--- src/rtl/vram_blit_pkg.sv ---
// vram_blit_pkg: shared types and constants for the VRAM blitter.
// State encoding, transfer modes and bus widths.
package vram_blit_pkg;

  localparam int VRAM_ADDR_W = 20;
  localparam int BUS_DATA_W  = 48;
  localparam int PIX_W       = 16;

  localparam logic MODE_FILL = 1'b0;
  localparam logic MODE_COPY = 1'b1;

  typedef enum logic [2:0] {
    ST_IDLE,
    ST_RD_REQ,
    ST_WR_REQ,
    ST_WR_LOW,
    ST_WR_HIGH,
    ST_NEXT,
    ST_DONE
  } blit_state_t;

  function automatic logic [BUS_DATA_W-1:0] pack_pix(
    input logic [PIX_W-1:0] p
  );
    return {{(BUS_DATA_W-PIX_W){1'b0}}, p};
  endfunction

endpackage

--- src/rtl/blit_addr_gen.sv ---
// blit_addr_gen: source/destination pointers and remaining word count.
// Pointers wrap modulo 2^20; last flags the final word of a transfer.
module blit_addr_gen
  import vram_blit_pkg::*;
(
  input  logic                   clk_50mhz,
  input  logic                   rst,
  input  logic                   load,
  input  logic                   step,
  input  logic [VRAM_ADDR_W-1:0] src_in,
  input  logic [VRAM_ADDR_W-1:0] dst_in,
  input  logic [VRAM_ADDR_W-1:0] len_in,
  output logic [VRAM_ADDR_W-1:0] dst,
  output logic [VRAM_ADDR_W-1:0] src_nxt,
  output logic [VRAM_ADDR_W-1:0] dst_nxt,
  output logic                   last
);

  logic [VRAM_ADDR_W-1:0] src;
  logic [VRAM_ADDR_W-1:0] remaining;

  assign src_nxt = src + VRAM_ADDR_W'(1);
  assign dst_nxt = dst + VRAM_ADDR_W'(1);
  assign last    = (remaining == VRAM_ADDR_W'(1));

  // load a new command or advance one word
  always_ff @(posedge clk_50mhz) begin
    if (rst) begin
      src       <= '0;
      dst       <= '0;
      remaining <= '0;
    end else if (load) begin
      src       <= src_in;
      dst       <= dst_in;
      remaining <= len_in;
    end else if (step) begin
      src       <= src_nxt;
      dst       <= dst_nxt;
      remaining <= remaining - VRAM_ADDR_W'(1);
    end
  end

endmodule

--- src/rtl/vram_blit_master.sv ---
// vram_blit_master: fill/copy blitter mastering the SRAM arbiter v_ port.
// Define VRAM_BLIT_TIMEOUT_EN to build the ACK watchdog and err flag.
module vram_blit_master
  import vram_blit_pkg::*;
#(
  parameter int READ_WAIT      = 2,
  parameter int TIMEOUT_CYCLES = 255
) (
  input  logic                   clk_50mhz,
  input  logic                   rst,
  input  logic                   start,
  input  logic                   mode,
  input  logic [VRAM_ADDR_W-1:0] dst_addr,
  input  logic [VRAM_ADDR_W-1:0] src_addr,
  input  logic [VRAM_ADDR_W-1:0] len,
  input  logic [PIX_W-1:0]       fill_data,
  output logic                   busy,
  output logic                   done,
  output logic                   err,
  output logic                   m_stb,
  output logic                   m_we,
  output logic [VRAM_ADDR_W-1:0] m_addra,
  output logic [BUS_DATA_W-1:0]  m_dina,
  input  logic [BUS_DATA_W-1:0]  m_douta,
  input  logic                   m_ACK
);

  localparam logic [3:0] RW_LAST = 4'(READ_WAIT - 1);

  blit_state_t            state;
  logic                   mode_q;
  logic [PIX_W-1:0]       fill_q;
  logic [3:0]             wait_cnt;
  logic                   ag_load;
  logic                   ag_step;
  logic                   last;
  logic [VRAM_ADDR_W-1:0] dst;
  logic [VRAM_ADDR_W-1:0] src_nxt;
  logic [VRAM_ADDR_W-1:0] dst_nxt;
  logic                   tmo_hit;
  logic                   unused_rd_hi;

  assign ag_load      = (state == ST_IDLE) && start;
  assign ag_step      = (state == ST_NEXT);
  assign unused_rd_hi = ^m_douta[BUS_DATA_W-1:PIX_W];

  blit_addr_gen u_addr_gen (
    .clk_50mhz (clk_50mhz),
    .rst       (rst),
    .load      (ag_load),
    .step      (ag_step),
    .src_in    (src_addr),
    .dst_in    (dst_addr),
    .len_in    (len),
    .dst       (dst),
    .src_nxt   (src_nxt),
    .dst_nxt   (dst_nxt),
    .last      (last)
  );

`ifdef VRAM_BLIT_TIMEOUT_EN
  localparam int TW = $clog2(TIMEOUT_CYCLES + 1);

  logic [TW-1:0] tmo_cnt;
  blit_state_t   tmo_state;

  // count cycles spent in the current wait state; restart on entry
  always_ff @(posedge clk_50mhz) begin
    if (rst) begin
      tmo_cnt   <= '0;
      tmo_state <= ST_IDLE;
    end else begin
      tmo_state <= state;
      if (state != tmo_state)
        tmo_cnt <= TW'(1);
      else if (!tmo_hit)
        tmo_cnt <= tmo_cnt + TW'(1);
    end
  end

  assign tmo_hit = (state inside {ST_RD_REQ, ST_WR_LOW, ST_WR_HIGH})
                && (state == tmo_state)
                && (tmo_cnt == TW'(TIMEOUT_CYCLES - 1));

  // sticky timeout flag, cleared by the next accepted command
  always_ff @(posedge clk_50mhz) begin
    if (rst)
      err <= 1'b0;
    else if (ag_load)
      err <= 1'b0;
    else if (tmo_hit)
      err <= 1'b1;
  end
`else
  localparam int UNUSED_TMO_LIMIT = TIMEOUT_CYCLES;

  assign tmo_hit = 1'b0;
  assign err     = 1'b0;
`endif

  // transfer sequencer; every bus output is registered here
  always_ff @(posedge clk_50mhz) begin
    if (rst) begin
      state    <= ST_IDLE;
      m_stb    <= 1'b0;
      m_we     <= 1'b0;
      m_addra  <= '0;
      m_dina   <= '0;
      busy     <= 1'b0;
      done     <= 1'b0;
      mode_q   <= MODE_FILL;
      fill_q   <= '0;
      wait_cnt <= '0;
    end else begin
      done <= 1'b0;
      unique case (state)
        ST_IDLE: begin
          m_stb <= 1'b0;
          m_we  <= 1'b0;
          if (start) begin
            mode_q <= mode;
            fill_q <= fill_data;
            busy   <= 1'b1;
            if (len == '0) begin
              state <= ST_DONE;
            end else if (mode == MODE_COPY) begin
              state    <= ST_RD_REQ;
              m_stb    <= 1'b1;
              m_addra  <= src_addr;
              wait_cnt <= '0;
            end else begin
              state   <= ST_WR_REQ;
              m_stb   <= 1'b1;
              m_we    <= 1'b1;
              m_addra <= dst_addr;
              m_dina  <= pack_pix(fill_data);
            end
          end
        end
        ST_RD_REQ: begin
          if (tmo_hit) begin
            m_stb <= 1'b0;
            m_we  <= 1'b0;
            state <= ST_DONE;
          end else if (wait_cnt != RW_LAST) begin
            wait_cnt <= wait_cnt + 4'd1;
          end else if (m_ACK) begin
            state   <= ST_WR_REQ;
            m_we    <= 1'b1;
            m_addra <= dst;
            m_dina  <= pack_pix(m_douta[PIX_W-1:0]);
          end
        end
        ST_WR_REQ: begin
          state <= ST_WR_LOW;
        end
        ST_WR_LOW: begin
          if (tmo_hit) begin
            m_stb <= 1'b0;
            m_we  <= 1'b0;
            state <= ST_DONE;
          end else if (!m_ACK) begin
            state <= ST_WR_HIGH;
          end
        end
        ST_WR_HIGH: begin
          if (tmo_hit) begin
            m_stb <= 1'b0;
            m_we  <= 1'b0;
            state <= ST_DONE;
          end else if (m_ACK) begin
            m_stb <= 1'b0;
            m_we  <= 1'b0;
            state <= ST_NEXT;
          end
        end
        ST_NEXT: begin
          if (last) begin
            state <= ST_DONE;
          end else if (mode_q == MODE_COPY) begin
            state    <= ST_RD_REQ;
            m_stb    <= 1'b1;
            m_addra  <= src_nxt;
            wait_cnt <= '0;
          end else begin
            state   <= ST_WR_REQ;
            m_stb   <= 1'b1;
            m_we    <= 1'b1;
            m_addra <= dst_nxt;
            m_dina  <= pack_pix(fill_q);
          end
        end
        ST_DONE: begin
          done  <= 1'b1;
          busy  <= 1'b0;
          state <= ST_IDLE;
        end
        default: begin
          m_stb <= 1'b0;
          m_we  <= 1'b0;
          state <= ST_IDLE;
        end
      endcase
    end
  end

endmodule
--- config.mk ---
export PLATFORM = asap7
export DESIGN_NAME = vram_blit_master
export DESIGN_NICKNAME = d
export VERILOG_FILES = /design/src/rtl/vram_blit_pkg.sv /design/src/rtl/blit_addr_gen.sv /design/src/rtl/vram_blit_master.sv
export SDC_FILE = /design/constraint.sdc
export NUM_CORES = 1
export LEC_CHECK = 0
export BUFFER_PORTS_ARGS = -buffer_cell BUFx2_ASAP7_75t_R
export CAP_MARGIN = 20
export CORE_UTILIZATION = 57
export CORNER = TC
export DETAILED_ROUTE_END_ITERATION = 10
export PLACE_DENSITY = 0.83
export SETUP_SLACK_MARGIN = 5.0
export SLEW_MARGIN = 5
export SYNTH_ARGS = -nofsm -noshare
export SYNTH_HDL_FRONTEND = slang
export SYNTH_SLANG_ARGS = --single-unit
--- constraint.sdc ---
# times in ps, capacitances in fF
create_clock -name clk_50mhz -period 360 [get_ports clk_50mhz]
set_input_delay 72 -clock clk_50mhz [delete_from_list [all_inputs] [get_ports clk_50mhz]]
set_output_delay 72 -clock clk_50mhz [all_outputs]
set_load 1 [all_outputs]
==> After elaboration in Yosys (flattened, before gate mapping) <==
Cells that the tools add are included.
{ "classes": {"addsub": 4, "eq_ne": 20, "mux": 55, "bitwise": 2, "n_reduce_logical": 16} }
{ "op_table": {"columns": ["operator", "n"], "rows": [
  ["48-bit 2-to-1 mux", 7],
  ["20-bit 2-to-1 mux", 13],
  ["48-bit one-hot mux with 3 select lines", 1],
  ["20-bit one-hot mux with 3 select lines", 1],
  ["20-bit by 1-bit adder with 20-bit output, second input constant", 2],
  ["4-bit 2-to-1 mux", 6],
  ["2-bit inequality test, second input constant", 12],
  ["3-bit 2-to-1 mux", 7],
  ["20-bit by 1-bit equality test with 1-bit output, second input constant", 1],
  ["20-bit logical NOT", 1],
  ["20-bit by 1-bit subtractor with 20-bit output, second input constant", 1],
  ["3-bit one-hot mux with 6 select lines", 1],
  ["1-bit 2-to-1 mux", 13],
  ["4-bit one-hot mux with 3 select lines", 1],
  ["6-bit AND reduction", 2],
  ["3-bit equality test, second input constant", 3],
  ["8-bit AND reduction", 1],
  ["7-bit AND reduction", 1],
  ["3-bit by 2-bit equality test with 1-bit output, second input constant", 2],
  ["1-bit one-hot mux with 5 select lines", 1],
  ["5-bit AND reduction", 1],
  ["4-bit by 1-bit adder with 4-bit output, second input constant", 1],
  ["2-bit 2-to-1 mux", 2],
  ["4-bit by 1-bit inequality test with 1-bit output, second input constant", 1],
  ["other kinds (12)", 15]
]} }
{ "word_totals": {"regBits": 156, "input_bits": 129, "output_inout_bits": 73} }

==> Logic depth before layout (Yosys ltp) <==
Gate-level depths: netlist (run 1).
{ "logic_depth": {"word_depth": 4, "mapped_depth": 9, "mapped_depth_nobuf": 6} }

==> Cells and area by module <==
From an unflattened synthesis (run 1), not the netlist that was laid out.
{ "hier_totals": {"cells_unflattened": 1052, "area_unflattened_um2": 124.222} }
{ "by_module_without_submodules": {"columns": ["mod", "instances", "cells_each", "area_per_inst_um2", "seq_area_each_um2"], "rows": [
  ["vram_blit_master", 1, 586, 64.706, 18.662],
  ["blit_addr_gen", 1, 466, 59.516, 17.496]
]} }

==> Worst setup path before layout (run 1) <==
No wires, ideal clock.
{ "synth_timing": {"kind": "register to register", "startpoint": "reg u_addr_gen.src[5]", "endpoint": "reg u_addr_gen.src[19]", "setup_time_ps": 5.1, "arrival_ps": 319.0, "slack_ps": 35.9, "stages_incl_launch_ff": 8, "period_less_slack_ps": 324.1, "cell_sequence": "DFFHQNx1 OR4x1 OR4x1 BUFx6f OR5x1 XNOR2x1 AO221x1 AND2x4"} }
{ "synth_via": {"elab_chain_cells": 3} }
{ "synth_lines": {"columns": ["element", "line", "rtl"], "rows": [
  ["start, declared", "blit_addr_gen.sv:19", "logic [VRAM_ADDR_W-1:0] src;"],
  ["start signal, assigned", "blit_addr_gen.sv:33", "src <= src_in;"],
  ["start signal, assigned", "blit_addr_gen.sv:37", "src <= src_nxt;"],
  ["20-bit by 1-bit adder with 20-bit output", "blit_addr_gen.sv:22", "assign src_nxt = src + VRAM_ADDR_W'(1);"],
  ["20-bit 2-to-1 mux", "blit_addr_gen.sv:36", "end else if (step) begin"],
  ["20-bit 2-to-1 mux", "blit_addr_gen.sv:32", "end else if (load) begin"]
]} }
No other way between the ends. The select of a mux whose other input is x is not followed.
A chain may end at the register's enable or synchronous reset.

==> Worst setup path after layout (run 1) <==
{ "layout_timing": {"startpoint": "reg state[1]", "endpoint": "reg u_addr_gen.src[9]"} }
{ "layout_via": {"elab_chain_cells": 3, "word_cells_on_any_way": 5, "classes_between": "eq/ne (1); mux (1); reduce/logical (3)"} }
{ "layout_lines": {"columns": ["element", "line", "rtl"], "rows": [
  ["start, declared", "vram_blit_master.sv:30", "blit_state_t state;"],
  ["start signal, assigned", "vram_blit_master.sv:104", "state <= ST_IDLE;"],
  ["start signal, assigned", "vram_blit_master.sv:125", "state <= ST_DONE;"],
  ["start signal, assigned", "vram_blit_master.sv:127", "state <= ST_RD_REQ;"],
  ["3-bit logical NOT", "vram_blit_master.sv:43", "assign ag_load = (state == ST_IDLE) && start;"],
  ["1-bit logical AND", "vram_blit_master.sv:43", null],
  ["20-bit 2-to-1 mux / 2-bit nonzero test (equally long branches)", null, null]
]} }
Several ways; a longest one is shown, not always the timed one.

==> metrics.md, run 1 <==
| Metric | Value |
|---|---|
| GR M3 Demand/Resource | `24.53%` |
| GR Util All Layers | `12.89%` |
| Worst slew margin | `29.20%` |
| Clock sinks | `124` |
| Max cap viols | `0` |
| P&R area growth vs syn | `12.48%` |
| Setup TNS | `0 ps` |
| Least-Margin Pin Slew | `226.6 ps` |
| Period minus WS final | `348.9 ps` |
| Core area | `222.1 um^2` |
| # IOs | `202` |
| Remaining Overflow, GRT | `0` |
| Initial Util | `57.62%` |
| CP max stage cell | `DFFHQNx1` |
| Leak pwr | `125.9 nW` |
| Mapped Cells | `1070` |
| Multi-input gate area | `78.09 um^2` |
| Period utilization | `96.90%` |
| Post-synth cell types | `41` |
| M2 Track Usage GR | `30.76%` |
| Pre-Repair DR Iteration Count | `4` |
| Crit path top cell by count | `AND2x2` |
| CTS max path bufs | `2` |
| Crit path cell chain | `INVx1, OR3x1, BUFx3, AND2x2, AO21x1, AO221x1, AND2x2` |
| Vias after detailed routing | `10860` |
| Status | `finished, final reports clean` |
| Die Ht | `16.99 um` |
| RSZ-0062 raised after global routing | `false` |
| Root Buffer | `BUFx4` |
| Sequential share of power | `30.4%` |
| Layout cell share with drive strength beyond 1 | `40.70%` |
| Critical path class | `flop to flop` |
| Die area | `288.5 um^2` |
| NetSw | `0.9731 mW` |
| H-tree levels | `4` |
| Final hold vios | `0` |
| Routed WL | `3.147 mm` |
| Power per cell area | `17260 mW/mm^2` |
| CP Data Required Time | `437 ps` |
| Synthesized area | `128.0 um^2` |
| Worst Setup End Kind | `flop` |
| Fill cells | `1210` |
| Final-stage net count | `1321` |
| Die Width | `16.99 um` |
| Clock latency on the worst-skew pair | `85 ps` |
| Worst Hold Launch | `len[3]` |
| Vias in the first global route | `9637` |
| Post-synth ARST share | `0%` |
| Yosys reg bits | `124` |
| CTS Buf Count | `17` |
| Min Hold Slack | `12.29 ps` |
| Avg WL per Cell | `2.395 um` |
| Detailed Place HPWL | `2.255 mm` |
| Global-route wire length before repair | `4.801 mm` |
| Sw frac | `39.15%` |
| Total Power | `2.485 mW` |
| Row count | `55` |
| TritonCTS clock tree | `built` |
| FF+latch area | `36.17 um^2` |
| DRC | `0` |
| Initial DRC Count | `236` |
| Avg Cell Area, Syn | `0.1196 um^2` |
| Placer congestion estimate | `0.5868` |
| Post-CTS setup buffers | `0` |
| Antenna Cells | `0` |
| F_max | `2867 MHz` |
| Max-slew violations | `0` |
| Number of port buffers | `136` |
| Worst setup startpoint | `state[1]` |
| Ys flop type | `DFFHQNx1` |
| Combinational power share | `52.4%` |
| Reg2Reg Launch Point | `state[1]` |
| Clock skew | `5.794 ps` |
| Sequential area share after synthesis | `28.25%` |
| Largest net degree at the start of global routing | `68` |
| Global-route M4 utilization | `4.290%` |
| Worst Path Max Fanout | `25` |
| Cell Int Power | `1.512 mW` |
| Max incr delay on CP | `75 ps` |
| Design area | `144.0 um^2` |
| Placed Area | `139.0 um^2` |
| Number of setup violations in the final report | `0` |
| Clock share of power | `17.3%` |
| DR vias/cell | `8.265` |
| HP Class | `input pin to flop` |
| YS warnings | `1` |
| GR peak layer | `M2` |
| Worst Setup Start Kind | `flop` |
| Antenna Nets Post-Route | `0` |
| CTS clk-pin slew, worst paths | `15 ps` |
| Worst Path Arrival | `426 ps` |
| Maximum vdd drop | `0.005747 V` |
timing repair:
item / CTS / global route
gates resized for setup: 0 / 2
hold buffers: 0 / 0
endpoints found under the setup margin: 0 / 4
per-layer routing:
layer / vias up / routed length (um)
M6: 0 / 0
M2: 5702 / 1083
M3: 992 / 1444
M7: - / 0
M5: 0 / 119
M1: 4020 / -
M4: 146 / 500
placed cells by master (no fill, tap or decap), types with 7 or more instances in the layout:
cell type	count
OR4x1	22
INVx1	98
BUFx3	49
XOR2x2	7
AND4x1	17
OR3x1	37
OAI21x1	12
OA21x2	78
AOI211x1	25
OA211x2	76
AO221x1	11
TIELOx1	33
BUFx10	19
NAND2x1	52
AND2x2	47
AOI221x1	7
BUFx2	137
AOI21x1	23
AOI22x1	10
BUFx6f	11
AO32x1	38
NOR3x1	7
OA222x2	7
XNOR2x2	13
AO21x1	80
NAND3x1	8
DFFHQNx1	123
OR2x2	19
NOR2x1	76
AND3x1	25
power groups by stage:
stage               sequential [mW]  clock (mW)  combinational [mW]
CTS                           0.753       0.428                1.29
global route                  0.762       0.441                1.35
floorplan                     0.753           0                1.07
finish                        0.754       0.429                1.30
global placement              0.764           0                1.27
detailed placement            0.766           0                1.28
metrics by stage:
stage	cells	worst slack [ps]	util, %
2_1_floorplan	1102	35.89	-
4_1_cts	1314	14.79	64.80
5_1_grt	1314	6.628	64.82
3_5_place_dp	1283	11.44	62.59
3_3_place_gp	1283	14.22	62.59
6_report	1314	11.14	64.82
synth_stat cells, types with 8 or more instances:
| cell type | instances | share of area, % |
|---|---|---|
| AO221x1 | 11 | 1.3 |
| OA211x2 | 76 | 6.9 |
| AO21x1 | 81 | 5.5 |
| OR3x1 | 37 | 2.5 |
| OR4x1 | 22 | 1.8 |
| AND2x2 | 47 | 3.2 |
| NAND2x1 | 52 | 3.6 |
| NOR2x1 | 76 | 5.2 |
| BUFx3 | 11 | 0.75 |
| OA21x2 | 78 | 6.2 |
| AOI211x1 | 25 | 3.4 |
| OR2x2 | 19 | 1.3 |
| AND3x1 | 25 | 1.7 |
| AO32x1 | 38 | 3.5 |
| NAND3x1 | 8 | 1.0 |
| XNOR2x2 | 13 | 1.6 |
| AOI21x1 | 23 | 2.1 |
| BUFx2 | 111 | 6.3 |
| INVx1 | 99 | 3.4 |
| AND4x1 | 18 | 1.4 |
| OAI21x1 | 12 | 1.1 |
| AOI22x1 | 10 | 1.1 |
| DFFHQNx1 | 124 | 28 |
area by class of cell:
cell class	count	area share, %
Inverter	100	3.058
Clock buffer	23	2.947
Clock inverter	8	0.4760
Tie cell	33	1.003
Tap cell	110	2.228
Timing Repair Buffer	195	10.93
Multi-Input combinational cell	721	54.24
Sequential cell	124	25.12
registers in the layout, summed over array words and instances, names as in the netlist:
name and count:
busy 1, done 1, fill_q 16, m_addra 20, m_dina 16, m_stb 1, m_we 1, mode_q 1
state 3, u_addr_gen.dst 20, u_addr_gen.remaining 20, u_addr_gen.src 20, wait_cnt 4
final timing paths:
check / endpoint / slack [ps] / cells past startpoint
worst min-delay path: u_addr_gen.remaining[3] / 12 / 3
worst min register to register: m_addra[7] / 58 / 1
worst max-delay path: u_addr_gen.src[9] / 11 / 7
worst max register to register: u_addr_gen.src[9] / 11 / 7
worst max-delay path, delay by kind of cell (launching register included):
family / cells / cell delay, ps
AOI/OAI and AO/OA: 2 / 66
buffers and inverters: 2 / 71
DFF: 1 / 75
and+or+nand+nor: 3 / 123
cells by family after synthesis:
| logic type | synth area share [%] |
|---|---|
| AOI/OAI and AO/OA | 34.64 |
| and+or+nand+nor | 23.57 |
| buffers and inverters | 10.73 |
| DFF | 28.25 |
| xor gates and xnor gates | 2.779 |
| other | 0.03417 |
(Power assumes the default switching activity.)
==> inputs of run 2 (changes only) <==
Settings changed: CORE_UTILIZATION 57 to 55, PLACE_DENSITY 0.83 to 0.81.
==> metrics.md, run 2 (synthesis gave the netlist of run 1 again) <==
| Metric | Value |
|---|---|
| Routed WL | `3.130 mm (-0.54%)` |
| Multi-input gate area | `78.08 um^2 (about the same)` |
| Post-CTS setup buffers | `0 (unchanged)` |
| DR vias/cell | `8.155 (-1.3%)` |
| Critical path class | `flop to flop` |
| Worst path top cell family by delay | `simple AND/OR/NAND/NOR gates` |
| Crit path cell chain | `BUFx6f, AND3x1, NAND2x1, AND2x2, AO21x1, AO221x1, AND2x2` |
| CTS clk-pin slew, worst paths | `17 ps (+2 ps)` |
| Clock sinks | `124 (unchanged)` |
| CTS max path bufs | `2 (unchanged)` |
| Placer congestion estimate | `0.6098 (+3.9%)` |
| CTS Buf Count | `17 (unchanged)` |
| Avg WL per Cell | `2.368 um (-1.1%)` |
| CP max stage cell | `AND2x2` |
| Max incr delay on CP | `69 ps (-6 ps)` |
| F_max | `2815 MHz (-1.8%)` |
| Antenna Nets Post-Route | `0 (unchanged)` |
| Clock latency on the worst-skew pair | `86 ps (about the same)` |
| FF+latch area | `36.19 um^2 (about the same)` |
| Maximum vdd drop | `0.005938 V (+3.3%)` |
| Row count | `56 (+1.8%)` |
| WP buf/inv | `1 (-1)` |
| HP Class | `input pin to flop` |
| Layout cell share with drive strength beyond 1 | `40.99% (+0.29 points)` |
| Leak pwr | `127.6 nW (+1.4%)` |
| Worst Path Max Fanout | `25 (unchanged)` |
| Core area | `230.2 um^2 (+3.7%)` |
| GR Util All Layers | `12.41% (-0.48 points)` |
| Worst Path Arrival | `434 ps (+8 ps)` |
| P&R area growth vs syn | `13.87%` |
| Initial DRC Count | `323 (+37%)` |
| Power per cell area | `17470 mW/mm^2 (+1.2%)` |
| Global-route wire length before repair | `4.852 mm (+1.1%)` |
| Period minus WS final | `355.3 ps (+6.405 ps)` |
| Worst Setup Start Kind | `flop` |
| Fill cells | `1273 (+5.2%)` |
| Largest net degree at the start of global routing | `43 (-37%)` |
| H-tree levels | `4 (unchanged)` |
| RSZ-0062 raised after global routing | `true` |
| Least-Margin Pin Slew | `129.4 ps (-97.16 ps)` |
| Most frequent cells in the layout | `135 x BUFx2, 122 x DFFHQNx1, 98 x INVx1` |
| Vias in the first global route | `9886 (+2.6%)` |
| Worst Setup End Kind | `flop` |
| # IOs | `202 (unchanged)` |
| Fin cells | `1322 (+0.61%)` |
| Design area | `145.8 um^2 (+1.2%)` |
| Status | `finished, final reports clean` |
| Detailed Place HPWL | `2.296 mm (+1.8%)` |
| Root Buffer | `BUFx4` |
| Clock skew | `6.584 ps (+0.7900 ps)` |
| Number of setup violations in the final report | `0 (unchanged)` |
| Placed Area | `139.4 um^2 (+0.27%)` |
| Total Power | `2.546 mW (+2.5%)` |
| Antenna Cells | `0 (unchanged)` |
| Period utilization | `98.68% (+1.8 points)` |
| Final hold vios | `0 (unchanged)` |
| Pre-Repair DR Iteration Count | `4 (unchanged)` |
| Die area | `297.7 um^2 (+3.2%)` |
| Placed cells | `1290 (+0.55%)` |
| TritonCTS clock tree | `built` |
| Commonest non-fill, non-tap cell in the layout | `BUFx2` |
| Worst slew margin | `59.56% (+30 points)` |
| Die Width | `17.26 um (+1.6%)` |
| Die Ht | `17.26 um (+1.6%)` |
| Remaining Overflow, GRT | `0 (unchanged)` |
| Max cap viols | `0 (unchanged)` |
| Crit path top cell by count | `AND2x2` |
| Min Hold Slack | `10.60 ps (-1.699 ps)` |
| Vias after detailed routing | `10780 (-0.73%)` |
| Number of port buffers | `136 (unchanged)` |
| DRC | `0 (unchanged)` |
| Final core utilization | `63.30% (-1.5 points)` |
| CP Data Required Time | `439 ps (about the same)` |
| Initial Util | `55.59% (-2.0 points)` |
| Max-slew violations | `0 (unchanged)` |
| Final-stage net count | `1326 (+0.38%)` |
## run 2: cell types whose count changed in the layout (fill, tap and decap cells not counted), sizes merged
| cell | before | now |
|---|---|---|
| BUF | 218 | 219 |
| INV | 108 | 110 |
| CKINVDC | 0 | 3 |
## run 2: where the power goes
group          leakage [nW]  switching [mW]  internal [mW]
Clock                  8.31           0.215          0.274
Sequential             27.9           0.115          0.644
Combinational          91.4           0.678          0.620
## run 2: per-stage QoR
step           worst slack (ps)  setup TNS [ps]
2_1_floorplan             35.89               0
3_3_place_gp              9.408               0
3_5_place_dp              2.015               0
4_1_cts                   12.44               0
5_1_grt                  -2.203          -10.44
6_report                  4.739               0
## run 2: worst register-to-register path, stage delays in order, from the launching register on
cell      delay, ps
DFFHQNx1         58
BUFx6f           30
AND3x1           56
NAND2x1          44
AND2x2           70
AO21x1           43
AO221x1          29
AND2x2           20
## run 2: path summary, 6_finish.rpt
check	startpoint	endpoint	slack (ps)	cells past startpoint
worst min register to register	m_addra[3]	m_addra[3]	59	1
worst max register to register	state[1]	u_addr_gen.remaining[18]	5	7
worst min-delay path	len[19]	u_addr_gen.remaining[19]	11	3
worst max-delay path	state[1]	u_addr_gen.remaining[18]	5	7
## run 2: final cells by class
cell class / instances / share of cell area, %
tie: 33 / 0.9903
timing repair buffer: 200 / 11.01
tap: 112 / 2.241
clock buffer: 19 / 2.911
sequential: 124 / 24.83
inverter: 100 / 3.021
multi-input combinational: 721 / 53.57
clock inverter: 13 / 1.430
## run 2: what timing repair did
| item | 4_1_cts | 5_1_grt |
|---|---|---|
| hold buffers | 0 | 0 |
| setup endpoints to repair | 23 | 29 |
| resized for setup | 2 | 0 |
## run 2: metal layers
layer / wire, um / GRT usage [%]
M7: 0 / 0
M5: 105 / 3.206
M2: 1120 / 29.78
M4: 418 / 3.373
M3: 1485 / 24.24
M6: 0 / 0
==> inputs of run 3 (changes only) <==
Settings changed: GPL_ROUTABILITY_DRIVEN from default to 0, MAX_ROUTING_LAYER from default to M5, SYNTH_HIERARCHICAL from default to 1, SYNTH_MINIMUM_KEEP_SIZE from default to 0.
==> metrics.md, run 3 <==
| Metric | Value |
|---|---|
| Max cap viols | `0 (unchanged)` |
| # IOs | `202 (unchanged)` |
| Critical path class | `flop to flop` |
| Most frequent cells in the layout | `137 x BUFx2, 123 x DFFHQNx1, 89 x BUFx3` |
| Setup WS pre-CTS | `-21.24 ps (-23.25 ps)` |
| Period utilization | `107.8% (+9.1 points)` |
| Number of port buffers | `136 (unchanged)` |
| HP Class | `input pin to flop` |
| GR Util All Layers | `15.34% (+2.9 points)` |
| Synthesized area | `124.2 um^2 (-3.0%)` |
| DRC | `0 (unchanged)` |
| Placed cells | `1310 (+1.6%)` |
| Avg WL per Cell | `2.102 um (-11%)` |
| Yosys reg bits | `124 (unchanged)` |
| Die area | `290.0 um^2 (-2.6%)` |
| Reg2Reg Launch Point | `u_addr_gen/remaining[4]` |
| Least-Margin Pin Slew | `112.3 ps (-17.14 ps)` |
| Failing checks | `setup timing` |
| Post-synth ARST share | `0% (unchanged)` |
| Total Power | `2.053 mW (-19%)` |
| Max-slew violations | `0 (unchanged)` |
| Global-route wire length before repair | `4.386 mm (-9.6%)` |
| Die Width | `17.03 um (-1.3%)` |
| Commonest non-fill, non-tap cell in the layout | `BUFx2` |
| DR vias/cell | `7.298 (-11%)` |
| YS warnings | `33 (+32)` |
| Period minus WS final | `388.0 ps (+32.77 ps)` |
| Fin cells | `1359 (+2.8%)` |
| Final core utilization | `66.79% (+3.5 points)` |
| Clock sinks | `124 (unchanged)` |
| Detailed Place HPWL | `2.027 mm (-12%)` |
| Cell with the most instances after synthesis | `DFFHQNx1` |
| Clock latency on the worst-skew pair | `87 ps (about the same)` |
| Number of setup violations in the final report | `40 (+40)` |
| Top post-synthesis cells by count | `124 x DFFHQNx1, 106 x BUFx2, 88 x INVx1` |
| Post-synth top area cell | `DFFHQNx1` |
| Design area | `148.4 um^2 (+1.8%)` |
| Avg Cell Area, Syn | `0.1181 um^2 (-1.3%)` |
| TritonCTS clock tree | `built` |
| Routed WL | `2.857 mm (-8.7%)` |
| Post-synth cell types | `42 (+2.4%)` |
| Initial DRC Count | `255 (-21%)` |
| Hold_buf cts | `0 (unchanged)` |
| Setup TNS | `-732.7 ps (-732.7 ps)` |
| Status | `finished with violations` |
| CP Data Required Time | `437 ps (-2 ps)` |
| Mapped Cells | `1052 (-1.7%)` |
| CTS Buf Count | `17 (unchanged)` |
| Worst Hold Launch | `src_addr[15]` |
| Min Hold Slack | `16.84 ps (+6.240 ps)` |
| Worst setup startpoint | `u_addr_gen/remaining[4]` |
| Worst slew margin | `64.91% (+5.4 points)` |
| Final-stage net count | `1365 (+2.9%)` |
| Power per cell area | `13840 mW/mm^2 (-21%)` |
| Area contributors post-synth | `DFFHQNx1 29%, BUFx2 6.2%, OA211x2 6.1%` |
| CTS max path bufs | `2 (unchanged)` |
| Worst Setup Start Kind | `flop` |
| Remaining Overflow, GRT | `0 (unchanged)` |
| CTS clk-pin slew, worst paths | `17 ps (about the same)` |
| Antenna Cells | `0 (unchanged)` |
| Worst Path Max Fanout | `9 (-64%)` |
| Worst setup margin | `-28.03 ps (-32.77 ps)` |
| Placed Area | `139.3 um^2 (about the same)` |
| P&R area growth vs syn | `19.42%` |
| F_max | `2577 MHz (-8.4%)` |
| Pre-Repair DR Iteration Count | `4 (unchanged)` |
| Antenna Nets Post-Route | `0 (unchanged)` |
| H-tree levels | `4 (unchanged)` |
| Ys flop type | `DFFHQNx1` |
| Largest net degree at the start of global routing | `62 (+44%)` |
| Row count | `55 (-1.8%)` |
| Maximum vdd drop | `0.005181 V (-13%)` |
| Sequential area share after synthesis | `29.11% (+0.86 points)` |
| Layout cell share with drive strength beyond 1 | `46.36% (+5.4 points)` |
| Vias in the first global route | `9059 (-8.4%)` |
| Worst Path Arrival | `465 ps (+31 ps)` |
| Root Buffer | `BUFx4` |
| Core area | `222.1 um^2 (-3.5%)` |
| Final hold vios | `0 (unchanged)` |
| Worst Setup End Kind | `flop` |
| RSZ-0062 raised after global routing | `true` |
| Initial Util | `55.92% (+0.33 points)` |
| Leak pwr | `143.6 nW (+13%)` |
| Clock skew | `8.912 ps (+2.328 ps)` |
| Die Ht | `17.03 um (-1.3%)` |
| Vias after detailed routing | `9918 (-8.0%)` |
| Share of the synthesized area in the top cell type | `29.11% (+0.86 points)` |
-- run 3: changes by cell type after synthesis, moves of 12 or more --
cell	change
AND3x1	+41
AO22x1	+41
AND2x2	+35
NOR2x1	-30
OA21x2	-29
AO32x1	-27
XNOR2x2	+25
AOI211x1	-21
NAND2x1	+15
AOI21x1	-12
-- run 3: layer usage --
| metal | vias to the layer above | GRT usage (%) | wire length, um |
|---|---|---|---|
| M1 | 3928 | - | - |
| M2 | 5223 | 28.89 | 1126 |
| M3 | 663 | 22.72 | 1328 |
| M4 | 104 | 3.109 | 312 |
| M5 | 0 | 2.852 | 91 |
| M6 | 0 | - | 0 |
| M7 | - | - | 0 |
-- run 3: report_power, final --
| group | switching, mW | total, mW | internal [mW] | leakage [nW] |
|---|---|---|---|---|
| logic | 0.409 | 0.894 | 0.485 | 106 |
| registers | 0.0664 | 0.633 | 0.566 | 27.9 |
| clock network | 0.177 | 0.526 | 0.349 | 9.31 |
| total | 0.653 | 2.05 | 1.40 | 144 |
-- run 3: layout make-up --
type	count	area, um^2
clock inverter	4	0.3208
tap	110	3.208
inverter	96	4.855
sequential	124	36.17
timing repair buffer	248	21.26
clock buffer	28	5.978
multi-input combinational	716	75.12
fill	1137	73.77
tie	33	1.443
-- run 3: worst max-delay path: stages (launching register included) --
cell	delay [ps]
DFFHQNx1	60
AND4x1	39
AND4x1	34
AND5x2	37
NAND2x1	10
OA211x2	37
AO21x1	25
OA211x2	46
BUFx6f	26
OA211x2	36
OA21x2	24
-- run 3: logic make-up (layout without fill, tap and decap cells) --
kind of cell	after synthesis	in the layout	share of synthesized area, %
buffers and inverters	211	376	10.99
AO/OA/AOI/OAI	285	285	25.25
flip-flops	124	124	29.11
other	1	33	0.03521
AND/OR/NAND/NOR	376	376	27.49
XOR/XNOR	55	55	7.136
-- run 3: path summary, 6_finish.rpt --
path	to	slack, ps	cells past startpoint
max	m_dina[7]	-28	10
min	u_addr_gen/src[15]	17	2
max reg2reg	m_dina[7]	-28	10
min reg2reg	m_addra[17]	65	2
-- run 3: what timing repair did --
| item | 4_1_cts | 5_1_grt |
|---|---|---|
| setup buffers | 9 | 6 |
| gates resized for setup | 11 | 14 |
| gates cloned | 2 | 1 |
| pin swaps | 8 | 10 |
| endpoints found under the setup margin | 35 | 42 |
